This run uses the IHP SG13G2 PDK with a modified .lib file. The gates' delay, capacitance and power values were changed, so the results differ from those of the original IHP SG13G2. The other PDK files (.lef, .gds, wire RC) are unchanged.

==> config.mk <==
export PLATFORM = ihp-sg13g2
export DESIGN_NAME = pipe_stage_reg
export DESIGN_NICKNAME = d
export VERILOG_FILES = /design/src/rtl/pipe_stage_reg_pkg.sv /design/src/rtl/pipe_stage_reg_data.sv /design/src/rtl/pipe_stage_reg.sv
export SDC_FILE = /design/constraint.sdc
export NUM_CORES = 1
export LEC_CHECK = 0
export BUFFER_PORTS_ARGS = -buffer_cell sg13g2_buf_2
export CORE_ASPECT_RATIO = 1.25
export CORE_MARGIN = 22
export CORE_UTILIZATION = 25
export DETAILED_ROUTE_END_ITERATION = 6
export LIB_FILES = /design/modified/sg13g2_stdcell_typ_1p20V_25C.lib
export PLACE_DENSITY = 0.51
export SYNTH_ARGS = -nofsm -noshare
export SYNTH_HDL_FRONTEND = slang
export SYNTH_HIERARCHICAL = 1
export SYNTH_SLANG_ARGS = --single-unit
==> constraint.sdc <==
create_clock -name clk -period 3.3 [get_ports clk]
set_clock_uncertainty 0.15 [all_clocks]
set_input_delay 0.495 -clock clk [delete_from_list [all_inputs] [get_ports clk]]
set_output_delay 0.495 -clock clk [all_outputs]
set_load 0.01 [all_outputs]
==> src/rtl/pipe_stage_reg_pkg.sv <==
// Shared types and constants for the pipeline stage register.
// Latency: n/a (declarations only).
// Backpressure: n/a (declarations only).
//
// Contents:
//   pipe_state_t : occupancy of the stage (EMPTY, ONE = main full, TWO = main + skid full)
//   PIPE_DEPTH   : number of payload slots held by one stage
package pipe_pkg;

  typedef enum logic [1:0] {
    EMPTY = 2'd0,
    ONE   = 2'd1,
    TWO   = 2'd2
  } pipe_state_t;

  localparam int unsigned PIPE_DEPTH = 2;

endpackage

==> src/rtl/pipe_stage_reg_data.sv <==
// Payload register with load enable and synchronous reset to a fixed value.
// Latency: 1 cycle from d/en to q.
// Backpressure: none; holds its value whenever en is low.
//
// Ports:
//   clk, reset : clock and synchronous active-high reset (loads RESET_VAL)
//   en         : load d on the next rising edge
//   d, q       : WIDTH-bit payload in / registered payload out
module pipe_data_reg #(
  parameter int              WIDTH     = 32,
  parameter logic [WIDTH-1:0] RESET_VAL = {WIDTH{1'b0}}
) (
  input  logic             clk,
  input  logic             reset,
  input  logic             en,
  input  logic [WIDTH-1:0] d,
  output logic [WIDTH-1:0] q
);

  always_ff @(posedge clk) begin
    if (reset) begin
      q <= RESET_VAL;
    end else if (en) begin
      q <= d;
    end
  end

endmodule

==> src/rtl/pipe_stage_reg.sv <==
// Pipeline stage register with valid/ready handshake and a 2-entry skid buffer.
// Latency: 1 cycle when empty; full throughput of one transfer per cycle.
// Backpressure: in_ready comes from registered occupancy only; the skid slot absorbs the
//   one beat that arrives while downstream stalls, so out_ready never reaches in_ready.
//
// Ports:
//   clk, reset           : clock, synchronous active-high reset (priority over flush)
//   flush                : squash all held entries; an accepted input this cycle is discarded
//   in_valid/in_ready    : upstream handshake, in_data payload
//   out_valid/out_ready  : downstream handshake, out_data payload (main register)
//   stall_cnt            : saturating count of cycles upstream was blocked
//                          (only when PIPE_STAGE_STATS_EN is defined)
//
// Build option: define PIPE_STAGE_STATS_EN to add the stall_cnt port and counter.
module pipe_stage_reg
  import pipe_pkg::*;
#(
  parameter int               WIDTH     = 32,
  parameter logic [WIDTH-1:0] RESET_VAL = {WIDTH{1'b0}},
  parameter int               CNT_W     = 16
) (
  input  logic             clk,
  input  logic             reset,
  input  logic             flush,
  input  logic             in_valid,
  output logic             in_ready,
  input  logic [WIDTH-1:0] in_data,
  output logic             out_valid,
  input  logic             out_ready,
  output logic [WIDTH-1:0] out_data
`ifdef PIPE_STAGE_STATS_EN
  ,
  output logic [CNT_W-1:0] stall_cnt
`endif
);

  if (WIDTH < 1 || CNT_W < 1 || PIPE_DEPTH != 2) begin : g_param_check
    $error("pipe_stage_reg: WIDTH and CNT_W must be >= 1");
  end

  pipe_state_t      state_q;
  pipe_state_t      state_d;
  logic             in_fire;
  logic             out_fire;
  logic             main_en;
  logic             main_from_skid;
  logic             skid_en;
  logic [WIDTH-1:0] main_d;
  logic [WIDTH-1:0] main_q;
  logic [WIDTH-1:0] skid_q;

  // Both handshake outputs depend only on state (and reset for in_ready).
  assign in_ready  = (state_q != TWO) & ~reset;
  assign out_valid = (state_q != EMPTY);
  assign out_data  = main_q;

  assign in_fire  = in_valid & in_ready;
  assign out_fire = out_valid & out_ready;

  always_ff @(posedge clk) begin
    if (reset) begin
      state_q <= EMPTY;
    end else begin
      state_q <= state_d;
    end
  end

  always_comb begin
    state_d        = state_q;
    main_en        = 1'b0;
    main_from_skid = 1'b0;
    skid_en        = 1'b0;

    case (state_q)
      EMPTY: begin
        if (in_fire) begin
          main_en = 1'b1;
          state_d = ONE;
        end
      end
      ONE: begin
        if (in_fire && out_fire) begin
          main_en = 1'b1;
        end else if (in_fire) begin
          skid_en = 1'b1;
          state_d = TWO;
        end else if (out_fire) begin
          state_d = EMPTY;
        end
      end
      TWO: begin
        // in_ready is low here, so only the drain case exists.
        if (out_fire) begin
          main_en        = 1'b1;
          main_from_skid = 1'b1;
          state_d        = ONE;
        end
      end
      default: begin
        state_d = EMPTY;
      end
    endcase

    // Squash: any accepted input is dropped and the data registers are left alone,
    // since their contents are meaningless once the stage is empty.
    if (flush) begin
      state_d = EMPTY;
      main_en = 1'b0;
      skid_en = 1'b0;
    end
  end

  assign main_d = main_from_skid ? skid_q : in_data;

  pipe_data_reg #(
    .WIDTH    (WIDTH),
    .RESET_VAL(RESET_VAL)
  ) u_main_reg (
    .clk  (clk),
    .reset(reset),
    .en   (main_en),
    .d    (main_d),
    .q    (main_q)
  );

  pipe_data_reg #(
    .WIDTH    (WIDTH),
    .RESET_VAL(RESET_VAL)
  ) u_skid_reg (
    .clk  (clk),
    .reset(reset),
    .en   (skid_en),
    .d    (in_data),
    .q    (skid_q)
  );

`ifdef PIPE_STAGE_STATS_EN
  // Counts cycles where upstream offers data but the stage is full; not cleared by flush.
  always_ff @(posedge clk) begin
    if (reset) begin
      stall_cnt <= '0;
    end else if (in_valid && !in_ready && (stall_cnt != {CNT_W{1'b1}})) begin
      stall_cnt <= stall_cnt + CNT_W'(1);
    end
  end
`endif

endmodule
==> ihp-sg13g2_excerpts/config.mk <==
# Some lines of ihp-sg13g2/config.mk
# A value set with ?= is a default, which the design's own settings replace.
export DONT_USE_CELLS += \
sg13g2_lgcp_1 \
sg13g2_sighold \
sg13g2_slgcp_1 \
sg13g2_dfrbp_2
export CORE_MARGIN ?= 17.5
export PLACE_DENSITY ?= 0.65
export MIN_ROUTING_LAYER    ?= Metal2
export MAX_ROUTING_LAYER    ?= Metal5
==> ihp-sg13g2_excerpts/tech.lef <==
# Some lines of ihp-sg13g2/lef/sg13g2_tech.lef
LAYER Metal2
  TYPE ROUTING ;
  DIRECTION VERTICAL ;
  PITCH 0.48 ;
  WIDTH 0.20 ;
END Metal2
LAYER Metal3
  TYPE ROUTING ;
  DIRECTION HORIZONTAL ;
  PITCH 0.42 ;
  WIDTH 0.20 ;
END Metal3
LAYER Metal4
  TYPE ROUTING ;
  DIRECTION VERTICAL ;
  PITCH 0.48 ;
  WIDTH 0.20 ;
END Metal4
LAYER Metal5
  TYPE ROUTING ;
  DIRECTION HORIZONTAL ;
  PITCH 0.42 ;
  WIDTH 0.20 ;
END Metal5
# Some lines of ihp-sg13g2/lef/sg13g2_stdcell.lef
SITE CoreSite
  CLASS CORE ;
  SIZE 0.48 BY 3.78 ;
END CoreSite
==> ihp-sg13g2_excerpts/setRC.tcl <==
# Some lines of ihp-sg13g2/setRC.tcl
# kohm/um and pF/um, for estimates until the routed wires are extracted.
set_layer_rc -layer Metal2 -resistance 2.53519E-03 -capacitance 1.69121E-04
set_layer_rc -layer Metal3 -resistance 1.54329E-03 -capacitance 1.82832E-04
set_layer_rc -layer Metal4 -resistance 6.31424E-04 -capacitance 1.66454E-04
set_layer_rc -layer Metal5 -resistance 6.84051E-04 -capacitance 8.57431E-05
set_wire_rc -signal -resistance 2.07259E-03 -capacitance 1.73072E-04
set_wire_rc -clock -resistance 2.48603E-03 -capacitance 1.44812E-04
==> ihp-sg13g2_excerpts/modified/cells.lib <==
/* modified .lib: these are not the original PDK's values */
/* An excerpt, not the whole library; the values are the modified ones that the flow read. It holds,
   for a selection of cell families, the type with the most instances after synthesis (run 1). Some
   cells of the worst setup path after layout (run 1) are included. Delay tables are given for some
   arcs of that path, cut to the rows and columns near its slews and loads. Of an arc's conditions,
   only those that set its delay on the path are kept. The other tables are samples, cut to their
   first index points. Everything else is left out. */
/* /design/modified/sg13g2_stdcell_typ_1p20V_25C.lib (modified) */
library (sg13g2_stdcell_typ_1p20V_25C) {
  delay_model : table_lookup;
  capacitive_load_unit (1,pf);
  leakage_power_unit : "1pW";
  time_unit : "1ns";
  voltage_unit : "1V";
  nom_voltage : 1.2;
  power_lut_template (POWER_7x7ds1) {
    variable_1 : input_transition_time;
    variable_2 : total_output_net_capacitance;
  }
  lu_table_template (TIMING_DELAY_7x7ds1) {
    variable_1 : input_net_transition;
    variable_2 : total_output_net_capacitance;
  }
  power_lut_template (passive_POWER_7x1ds1) {
    variable_1 : input_transition_time;
  }
  cell (sg13g2_a21oi_1) {
    area : 9.072;
    cell_leakage_power : 122.49;
    pin (Y) {
      direction : "output";
      function : "!((A1*A2)+B1)";
      max_capacitance : 0.3;
      timing () {
        related_pin : "A1";
        timing_sense : negative_unate;
        timing_type : combinational;
        cell_fall (TIMING_DELAY_7x7ds1) {
          index_1 ("0.0186, 0.0966");
          index_2 ("0.001, 0.0234, 0.039");
          values ( \
            "0.0288257, 0.0980222, 0.144761", \
            "0.0501018, 0.12869, 0.17585" \
          );
        }
      }
      internal_power () {
        related_pin : "B1";
        rise_power (POWER_7x7ds1) {
          index_1 ("0.0186, 0.0966, 0.174");
          index_2 ("0.001, 0.0234, 0.039");
          values ( \
            "0.0044757, 0.0053687, 0.00528632", \
            "0.00435707, 0.00487202, 0.00496788", \
            "0.00466441, 0.00471924, 0.004838" \
          );
        }
      }
    }
    pin (A1) {
      direction : "input";
      capacitance : 0.00379754;
    }
    pin (A2) {
      direction : "input";
      capacitance : 0.00384236;
    }
    pin (B1) {
      direction : "input";
      capacitance : 0.00362665;
    }
  }
  cell (sg13g2_buf_1) {
    area : 7.2576;
    pin (X) {
      direction : "output";
      function : "A";
      max_capacitance : 0.3;
      timing () {
        related_pin : "A";
        timing_sense : positive_unate;
        timing_type : combinational;
        cell_rise (TIMING_DELAY_7x7ds1) {
          index_1 ("0.0186, 0.0966, 0.174, 0.3294");
          index_2 ("0.039, 0.0648");
          values ( \
            "0.182725, 0.265442", \
            "0.221806, 0.304393", \
            "0.246494, 0.329221", \
            "0.283114, 0.365467" \
          );
        }
      }
    }
    pin (A) {
      direction : "input";
      capacitance : 0.002535;
    }
  }
  cell (sg13g2_buf_8) {
    area : 23.5872;
    cell_leakage_power : 1087.52;
    pin (X) {
      direction : "output";
      function : "A";
      max_capacitance : 2.4;
    }
    pin (A) {
      direction : "input";
      capacitance : 0.00959367;
    }
  }
  cell (sg13g2_dfrbpq_1) {
    area : 48.9888;
    cell_leakage_power : 918.929;
    pin (Q) {
      direction : "output";
      function : "IQ";
      max_capacitance : 0.3;
      timing () {
        related_pin : "CLK";
        timing_sense : non_unate;
        timing_type : rising_edge;
        cell_fall (TIMING_DELAY_7x7ds1) {
          index_1 ("0.0186, 0.0966");
          index_2 ("0.0234, 0.039, 0.0648");
          values ( \
            "0.200753, 0.233982, 0.288825", \
            "0.236979, 0.270339, 0.325153" \
          );
        }
      }
    }
    pin (CLK) {
      direction : "input";
      capacitance : 0.0025758;
      internal_power () {
        rise_power (passive_POWER_7x1ds1) {
          index_1 ("0.0186, 0.0966, 0.174");
          values ( \
            "0.0157969, 0.0152445, 0.0152823" \
          );
        }
      }
    }
    pin (D) {
      direction : "input";
      capacitance : 0.00132025;
    }
    pin (RESET_B) {
      direction : "input";
      capacitance : 0.00473059;
    }
    ff (IQ,IQN) {
      clear : "RESET_B'";
      clocked_on : "CLK";
      next_state : "D";
    }
  }
  cell (sg13g2_mux2_1) {
    area : 18.144;
    cell_leakage_power : 278.363;
    pin (X) {
      direction : "output";
      function : "(!S*A0)+(S*A1)";
      max_capacitance : 0.3;
      timing () {
        related_pin : "S";
        timing_sense : negative_unate;
        timing_type : combinational;
        when : "(A0 * !A1)";
        cell_fall (TIMING_DELAY_7x7ds1) {
          index_1 ("0.174, 0.3294");
          index_2 ("0.001, 0.0234");
          values ( \
            "0.222256, 0.298026", \
            "0.257349, 0.333227" \
          );
        }
      }
      internal_power () {
        related_pin : "S";
        rise_power (POWER_7x7ds1) {
          index_1 ("0.0186, 0.0966");
          index_2 ("0.001, 0.0234");
          values ( \
            "0.0146136, 0.0152264", \
            "0.0144665, 0.0150482" \
          );
        }
      }
    }
    pin (A0) {
      direction : "input";
      capacitance : 0.00300299;
    }
    pin (A1) {
      direction : "input";
      capacitance : 0.00311538;
    }
    pin (S) {
      direction : "input";
      capacitance : 0.00545433;
    }
  }
  cell (sg13g2_nand2_1) {
    area : 7.2576;
    cell_leakage_power : 88.5577;
    pin (Y) {
      direction : "output";
      function : "!(A*B)";
      max_capacitance : 0.3;
      timing () {
        related_pin : "B";
        timing_sense : negative_unate;
        timing_type : combinational;
        cell_rise (TIMING_DELAY_7x7ds1) {
          index_1 ("0.0186, 0.0966");
          index_2 ("0.001, 0.0234");
          values ( \
            "0.0262143, 0.0893346", \
            "0.0517142, 0.132138" \
          );
        }
      }
    }
    pin (A) {
      direction : "input";
      capacitance : 0.00288593;
    }
    pin (B) {
      direction : "input";
      capacitance : 0.00297812;
    }
  }
  cell (sg13g2_nor2_1) {
    area : 7.2576;
    cell_leakage_power : 142.628;
    pin (Y) {
      direction : "output";
      function : "!(A+B)";
      max_capacitance : 0.3;
    }
    pin (A) {
      direction : "input";
      capacitance : 0.00328393;
    }
    pin (B) {
      direction : "input";
      capacitance : 0.00315258;
    }
  }
  cell (sg13g2_nor2b_2) {
    area : 12.7008;
    pin (Y) {
      direction : "output";
      function : "!(A+!B_N)";
      max_capacitance : 0.6;
      timing () {
        related_pin : "B_N";
        timing_sense : positive_unate;
        timing_type : combinational;
        cell_fall (TIMING_DELAY_7x7ds1) {
          index_1 ("0.0186, 0.0966, 0.174");
          index_2 ("0.001, 0.0468");
          values ( \
            "0.0728516, 0.134968", \
            "0.111114, 0.174322", \
            "0.136741, 0.201401" \
          );
        }
      }
    }
    pin (A) {
      direction : "input";
      capacitance : 0.00612538;
    }
    pin (B_N) {
      direction : "input";
      capacitance : 0.00289491;
    }
  }
  cell (sg13g2_or2_2) {
    area : 10.8864;
    cell_leakage_power : 243.773;
    pin (X) {
      direction : "output";
      function : "(A+B)";
      max_capacitance : 0.6;
      timing () {
        related_pin : "A";
        timing_sense : positive_unate;
        timing_type : combinational;
        cell_rise (TIMING_DELAY_7x7ds1) {
          index_1 ("0.0186, 0.0966");
          index_2 ("0.001, 0.0468");
          values ( \
            "0.0479357, 0.0994946", \
            "0.0778478, 0.12996" \
          );
        }
      }
    }
    pin (A) {
      direction : "input";
      capacitance : 0.00299643;
    }
    pin (B) {
      direction : "input";
      capacitance : 0.00278603;
    }
  }
  cell (sg13g2_tiehi) {
    area : 7.2576;
    cell_leakage_power : 80.1312;
    pin (L_HI) {
      direction : "output";
      function : "1";
    }
  }
}
# results with the modified .lib
## The excerpt's cells in the synthesized netlist (run 1)

Instances and area:

| cell | count | total area (sq um) |
|---|---|---|
| a21oi_1 | 67 | 607.8 |
| dfrbpq_1 | 66 | 3233.3 |
| nand2_1 | 66 | 479.0 |
| mux2_1 | 29 | 526.2 |
| buf_8 | 9 | 212.3 |
| nor2_1 | 4 | 29.0 |
| tiehi | 3 | 21.8 |
| nor2b_2 | 1 | 12.7 |
| or2_2 | 1 | 10.9 |
| types not in the excerpt (11) | 92 | 1168.4 |
| total | 338 | 6301.4 |

## Worst setup path after layout (run 1), arc by arc

Extracted parasitics: loads include the wires, and delays are computed at the effective capacitance, not at the whole load.

- Path kind: flip-flop to flip-flop
- Launch clock arrival: 0.3631 ns

Arcs:

| cell | arc | transitions | input wire delay (ns) | slew at the input (ns) | load (pF) | cell delay (ns) | output arrival (ns) |
|---|---|---|---|---|---|---|---|
| dfrbpq_1 | CLK->Q | rise->fall | 0.0000 | 0.0328 | 0.0256 | 0.2119 | 0.5750 |
| nor2b_2 | B_N->Y | fall->fall | 0.0002 | 0.0809 | 0.0228 | 0.1332 | 0.7084 |
| nand2_2 | B->Y | fall->rise | 0.0002 | 0.0596 | 0.0088 | 0.0497 | 0.7584 |
| buf_1 | A->X | rise->rise | 0.0001 | 0.0376 | 0.0539 | 0.2390 | 0.9974 |
| buf_1 | A->X | rise->rise | 0.0007 | 0.2573 | 0.0481 | 0.2946 | 1.2926 |
| buf_1 | A->X | rise->rise | 0.0012 | 0.2314 | 0.0573 | 0.3178 | 1.6116 |
| mux2_1 | S->X | rise->fall | 0.0014 | 0.2736 | 0.0038 | 0.2543 | 1.8674 |
| nand2_1 | B->Y | fall->rise | 0.0000 | 0.0427 | 0.0049 | 0.0459 | 1.9133 |
| a21oi_1 | A1->Y | rise->fall | 0.0000 | 0.0464 | 0.0031 | 0.0433 | 1.9567 |

- Arrival time: 1.9568 ns
- Required time: 3.4064 ns
- Path slack: 1.4496 ns

# results with the modified .lib
==> flow_summary.json, run 1 <==
{
  "maxSlewViolCount": 0,
  "hp-start": "u_main_reg/q[29]",
  "area_delta_synth_final_pct": 24.3,
  "rsz0062_at_grt": "false",
  "core_um2": 24600,
  "dpl.hpwl_mm": 9.22,
  "min_path_cells": 2,
  "worstSetupStartpointType": "flip-flop",
  "drive_gt1_share_pct": 18.5,
  "die-area_um2": 41200,
  "synthFlopType": "dfrbpq_1",
  "postPlaceCellArea_um2": 6980,
  "synth_area_um2": 6300,
  "antenna_found_initial": 0,
  "clk_latency_ns": 0.37,
  "gp_congestion": 0.502,
  "clk_pin_slew_ns": 0.03,
  "ios": 71,
  "port_buffers": 70,
  "period_minus_slack_ns": 1.85,
  "power.net_switching_uw": 368,
  "final_util_pct": 31.8,
  "gr-usage-all-layers_pct": 4.14,
  "grt_max_degree": 17,
  "wl_metal2_mm": 6.43,
  "synth_area_per_cell_um2": 18.6,
  "fillers": 1657,
  "wl_mm": 11.8,
  "rows": 46,
  "slew_headroom_pct": 88.7,
  "worst_pin_slew_ns": 0.283,
  "dr.pass1.iters": 4,
  "switching_share_pct": 12.3,
  "drtAntennaViolNets": 0,
  "worstRegToRegCells": 8,
  "ctsRootBufferMaster": "buf_8",
  "cts_hold_buffers": 0,
  "whs_endpoint": "u_main_reg/q[29]",
  "timing.reg2reg.setup_slack_ns": 1.45,
  "seq_power_share_pct": 52.9,
  "total_power_uw": 2990,
  "reg2reg_to": "u_main_reg/q[12]",
  "rr_startpoint": "state_q[1]",
  "detail_route.wl_per_cell_um": 23.2,
  "worst_ir_drop_vdd_v": 0.00391,
  "clockPowerShare_pct": 43.2,
  "total_leakage_power_uw": 1.51,
  "syn_inst": 338,
  "vias": 2571,
  "drc_errors": 0,
  "period_share_pct": 56.1,
  "grt_pass1_vias": 2781,
  "cts_buffers": 17,
  "nets": 534,
  "crit_fanout": 8,
  "synth_top_area_cell": "dfrbpq_1",
  "drv_fanout": 1,
  "end_kind": "flip-flop",
  "tritoncts": "done",
  "post-cts-setup-buffer-count": 0,
  "violations": "max-fanout violations",
  "status": "finished with violations",
  "synth_area_leaders": "dfrbpq_1 (51%), a21oi_1 (9.6%), nand2b_1 (9.4%), mux2_1 (8.4%), nand2_1 (7.6%)",
  "tns_ns": 0,
  "cts.sinks": 66,
  "ys_ff_latch": 66,
  "viasPerCell": 5.05,
  "cts_buffer_depth": 2,
  "drt_iter0_drc": 81,
  "hold_path_class": "reg -> reg",
  "design_area_um2": 7830,
  "die_x_um": 186,
  "grt_pass1_wl_mm": 18.3,
  "wl_metal4_um": 73,
  "crit_required_ns": 3.41,
  "taps": 0,
  "synthDistinctLibCells": 20,
  "worst_ep_arrival_time_ns": 1.96,
  "yosysSeqAreaShare_pct": 51.3,
  "power.density_nw_per_um2": 381,
  "final_hold_viol_count": 0,
  "synth_top_area_share_pct": 51.3,
  "cts_max_level": 4,
  "max_freq_mhz": 540,
  "metal3WireLength_mm": 5.29,
  "yosys_warnings": 5,
  "die_h_um": 222,
  "ctsResizeCount": 0,
  "crit_type": "reg -> reg",
  "start_util_pct": 25.6,
  "num_antenna_cells": 0,
  "p_int_uw": 2620,
  "setup_viol": 0,
  "grt-ovfl-total": 0,
  "cap_viol_max_count": 0,
  "p_comb_share_pct": 4.0
}
==> how the worst max path moves through the flow <==
| stage | startpoint | end | slack (ns) | cells after the start |
|---|---|---|---|---|
| 2_1_floorplan | out_ready | u_main_reg/q[22] | 1.82 | 7 |
| 3_3_place_gp | out_ready | u_main_reg/q[12] | 1.18 | 8 |
| 3_5_place_dp | out_ready | u_main_reg/q[16] | 1.15 | 8 |
| 4_1_cts | state_q[1] | u_main_reg/q[16] | 1.39 | 8 |
| 5_1_grt | state_q[1] | u_main_reg/q[12] | 1.30 | 8 |
| 6_report | state_q[1] | u_main_reg/q[12] | 1.45 | 8 |
==> cell type report <==
type                    instances  area, µm²  area share, %
flip-flops and latches         66       3230           41.3
multi-input cells             244       2400           30.6
repair buffers                102        869           11.1
clock buffers                  31        851           10.9
tie cells                      66        479           6.12
==> layout by cell type (no fill, tap or decap) <==
cell type and instances:
buf_2 71, a21oi_1 67, nand2_1 66, dfrbpq_1 66, tiehi 66, nand2b_1 65, buf_1 45, mux2_1 29
buf_16 16, nor2_1 4, mux2_2 3, nor2b_1 2, nor2b_2 1, nand2_2 1, or2_2 1, or2_1 1
nand3b_1 1, a21o_1 1, a22oi_1 1, nor3_1 1, buf_8 1
==> metal layers <==
layer | GRT usage [%] | share of wire (%)
Metal2 | 10.4 | 55
Metal3 | 6.63 | 45
Metal4 | 0 | 0.62
Metal5 | 0 | 0
==> logic make-up (layout without fill, tap and decap cells) <==
logic type	after synthesis	count (layout)	share of synthesized area [%]
other	3	66	0.346
buffers and inverters	25	133	10.3
AOI/OAI and AO/OA	69	69	10.0
DFF	66	66	51.3
and+or+nand+nor	143	143	18.7
muxes	32	32	9.30
==> stage by stage <==
step / std cells / setup slack, ns / hold slack, ns
floorplan: 401 / 1.82 / 0.109
global placement: 478 / 1.18 / 0.120
detailed placement: 478 / 1.15 / 0.123
CTS: 509 / 1.39 / 0.130
global route: 509 / 1.30 / 0.104
finish: 509 / 1.45 / 0.128
==> critical path, stage by stage, from the launching register on <==
cell and delay, ns:
dfrbpq_1 0.21, nor2b_2 0.13, nand2_2 0.05, buf_1 0.24
buf_1 0.29, buf_1 0.32, mux2_1 0.25, nand2_1 0.05
a21oi_1 0.04
==> power by group through the flow <==
| stage | Sequential, µW | Clock (µW) | Combinational [µW] |
|---|---|---|---|
| after floorplan | 1600 | 0 | 87.7 |
| after global placement | 1600 | 0 | 119 |
| after detailed placement | 1600 | 0 | 119 |
| after CTS | 1580 | 1320 | 119 |
| after global routing | 1580 | 1350 | 131 |
| final | 1580 | 1290 | 119 |
==> state kept, by name, summed over array words and instances, names as in the netlist <==
| name | flops |
|---|---|
| u_skid_reg/q | 32 |
| state_q | 2 |
| u_main_reg/q | 32 |
==> cell usage after synthesis (2+ instances only) <==
cell type and count:
nand2_1 66, dfrbpq_1 66, nor2b_1 2, tiehi 3
mux2_1 29, buf_16 8, nand2b_1 65, a21oi_1 67
buf_2 8, nor2_1 4, mux2_2 3, buf_8 9
(Power assumes the default switching activity.)
==> inputs of run 2 (changes only) <==
clock period = 1.9 ns   (was 3.3 ns; I/O delays follow)
# results with the modified .lib
==> run 2 against run 1 <==
  * The run still ends with max-fanout violations unresolved
  * Register-to-register slack worse by 1.1 ns
  * Final area up 8.9%
  * Flip-flop and latch count unchanged
  * Die area stayed put
  * Core utilization rose by 2.8 points
  * Sequential power increased by 73%
  * Global-route usage about the same
  * Via count is 6.2% higher
  * Routed wire length up 1.6%
  * Critical endpoint is now u_skid_reg/q[27]
  * Highest routed layer unchanged
==> flow_summary.json, run 2 (synthesis gave the netlist of run 1 again) <==
{
  "wl_metal4_um": 140,
  "violations": "max-fanout violations",
  "dp_worst_setup_slack_ns": 0.225,
  "switching_share_pct": 12.2,
  "setup_viol": 0,
  "maxSlewViolCount": 0,
  "grt_pass1_vias": 2916,
  "worst_pin_slew_ns": 0.291,
  "dr.pass1.iters": 4,
  "grt_max_degree": 17,
  "core_um2": 24600,
  "final_cells": 554,
  "viasPerCell": 4.93,
  "period_share_pct": 90.4,
  "hold_path_class": "in -> reg",
  "fillers": 1617,
  "gr-usage-all-layers_pct": 4.12,
  "die_h_um": 222,
  "drive_gt1_share_pct": 18.6,
  "design_area_um2": 8530,
  "dpl.hpwl_mm": 9.21,
  "metal3WireLength_mm": 5.18,
  "detail_route.wl_per_cell_um": 21.6,
  "vias": 2730,
  "power.density_nw_per_um2": 614,
  "cts.sinks": 66,
  "slew_headroom_pct": 88.4,
  "clockPowerShare_pct": 42.6,
  "clk_latency_ns": 0.36,
  "rsz0062_at_grt": "false",
  "seqCellArea_um2": 3230,
  "worst_ir_drop_vdd_v": 0.00825,
  "status": "finished with violations",
  "nets": 579,
  "wl_mm": 12.0,
  "cts_max_level": 4,
  "ios": 71,
  "post-cts-setup-buffer-count": 0,
  "grt_pass1_wl_mm": 18.7,
  "postPlaceCellArea_um2": 7090,
  "port_buffers": 70,
  "drc_errors": 0,
  "mostFrequentLayoutCell": "buf_2",
  "worstSetupStartpointType": "input port",
  "taps": 0,
  "period_minus_slack_ns": 1.72,
  "final_cell_mix": "buf_2 (78), a21oi_1 (67), nand2_1 (66), dfrbpq_1 (66), tiehi (66)",
  "gp_congestion": 0.501,
  "multi_input_area_um2": 2400,
  "cts_buffer_depth": 2,
  "drtAntennaViolNets": 0,
  "cts_buffers": 17,
  "p_comb_share_pct": 5.1,
  "num_antenna_cells": 0,
  "max_freq_mhz": 582,
  "total_power_uw": 5230,
  "wl_metal2_mm": 6.66,
  "crit_required_ns": 2.00,
  "crit_fanout": 8,
  "tritoncts": "done",
  "grt-ovfl-total": 0,
  "worst_ep_arrival_time_ns": 1.81,
  "start_util_pct": 25.6,
  "power.net_switching_uw": 641,
  "p_int_uw": 4590,
  "die_x_um": 186,
  "placedCellCount": 487,
  "ctsRootBufferMaster": "buf_8",
  "area_delta_synth_final_pct": 35.4,
  "largestRegisters": "u_main_reg/q x32, u_skid_reg/q x32, state_q x2",
  "seq_power_share_pct": 52.4,
  "top_layer": "Metal4",
  "final_hold_viol_count": 0,
  "drt_iter0_drc": 78,
  "die-area_um2": 41200,
  "clk_pin_slew_ns": 0.03,
  "tns_ns": 0,
  "antenna_found_initial": 0,
  "drv_fanout": 1,
  "cap_viol_max_count": 0,
  "rows": 46,
  "end_kind": "flip-flop",
  "fin_ws_ns": 0.182,
  "total_leakage_power_uw": 1.47,
  "crit_type": "in -> reg"
}
## run 2: worst paths after layout
kind | startpoint | endpoint | slack, ns | cells after the start
setup / recovery | out_ready | u_skid_reg/q[27] | 0.18 | 10
hold reg to reg | u_main_reg/q[20] | u_main_reg/q[20] | 0.13 | 2
hold / removal | in_valid | state_q[0] | 0.04 | 4
setup reg to reg | state_q[0] | u_skid_reg/q[27] | 0.38 | 8
## run 2: per-layer routing
metal,GRT usage [%],up-vias
Metal1,-,1523
Metal2,10.5,1193
Metal3,6.46,14
Metal4,0,0
Metal5,0,-
## run 2: layout make-up
cell class / instances / share of cell area [%]
Sequential cell: 66 / 37.9
Timing Repair Buffer: 147 / 18.4
Clock buffer: 31 / 9.98
Multi-Input combinational cell: 244 / 28.1
Tie cell: 66 / 5.62
## run 2: timing repair
item / 4_1_cts / 5_1_grt
resized for setup: 0 / 0
endpoints found under the hold margin: 34 / 0
hold buffers: 36 / 0
## run 2: per-stage QoR
stage	hold slack [ns]	utilization, %
finish	0.0440	34.6
global placement	0.120	28.8
floorplan	0.109	-
CTS	0.0174	34.6
global route	0.0209	34.6
detailed placement	0.123	28.8
## run 2: worst max-delay path: stages
cell           delay (ns)
dlygate4sd3_1        0.41
buf_2                0.13
nor2b_1              0.12
nand2_1              0.08
nor2_1               0.17
buf_2                0.21
buf_8                0.12
buf_2                0.12
nand2b_1             0.10
a21oi_1              0.05
## run 2: power by group through the flow
stage          clock network, µW  registers (µW)  logic (µW)
3_3_place_gp                   0            2770         209
4_1_cts                     2280            2740         266
5_1_grt                     2340            2740         287
6_report                    2230            2740         265
3_5_place_dp                   0            2770         210
2_1_floorplan                  0            2770         152
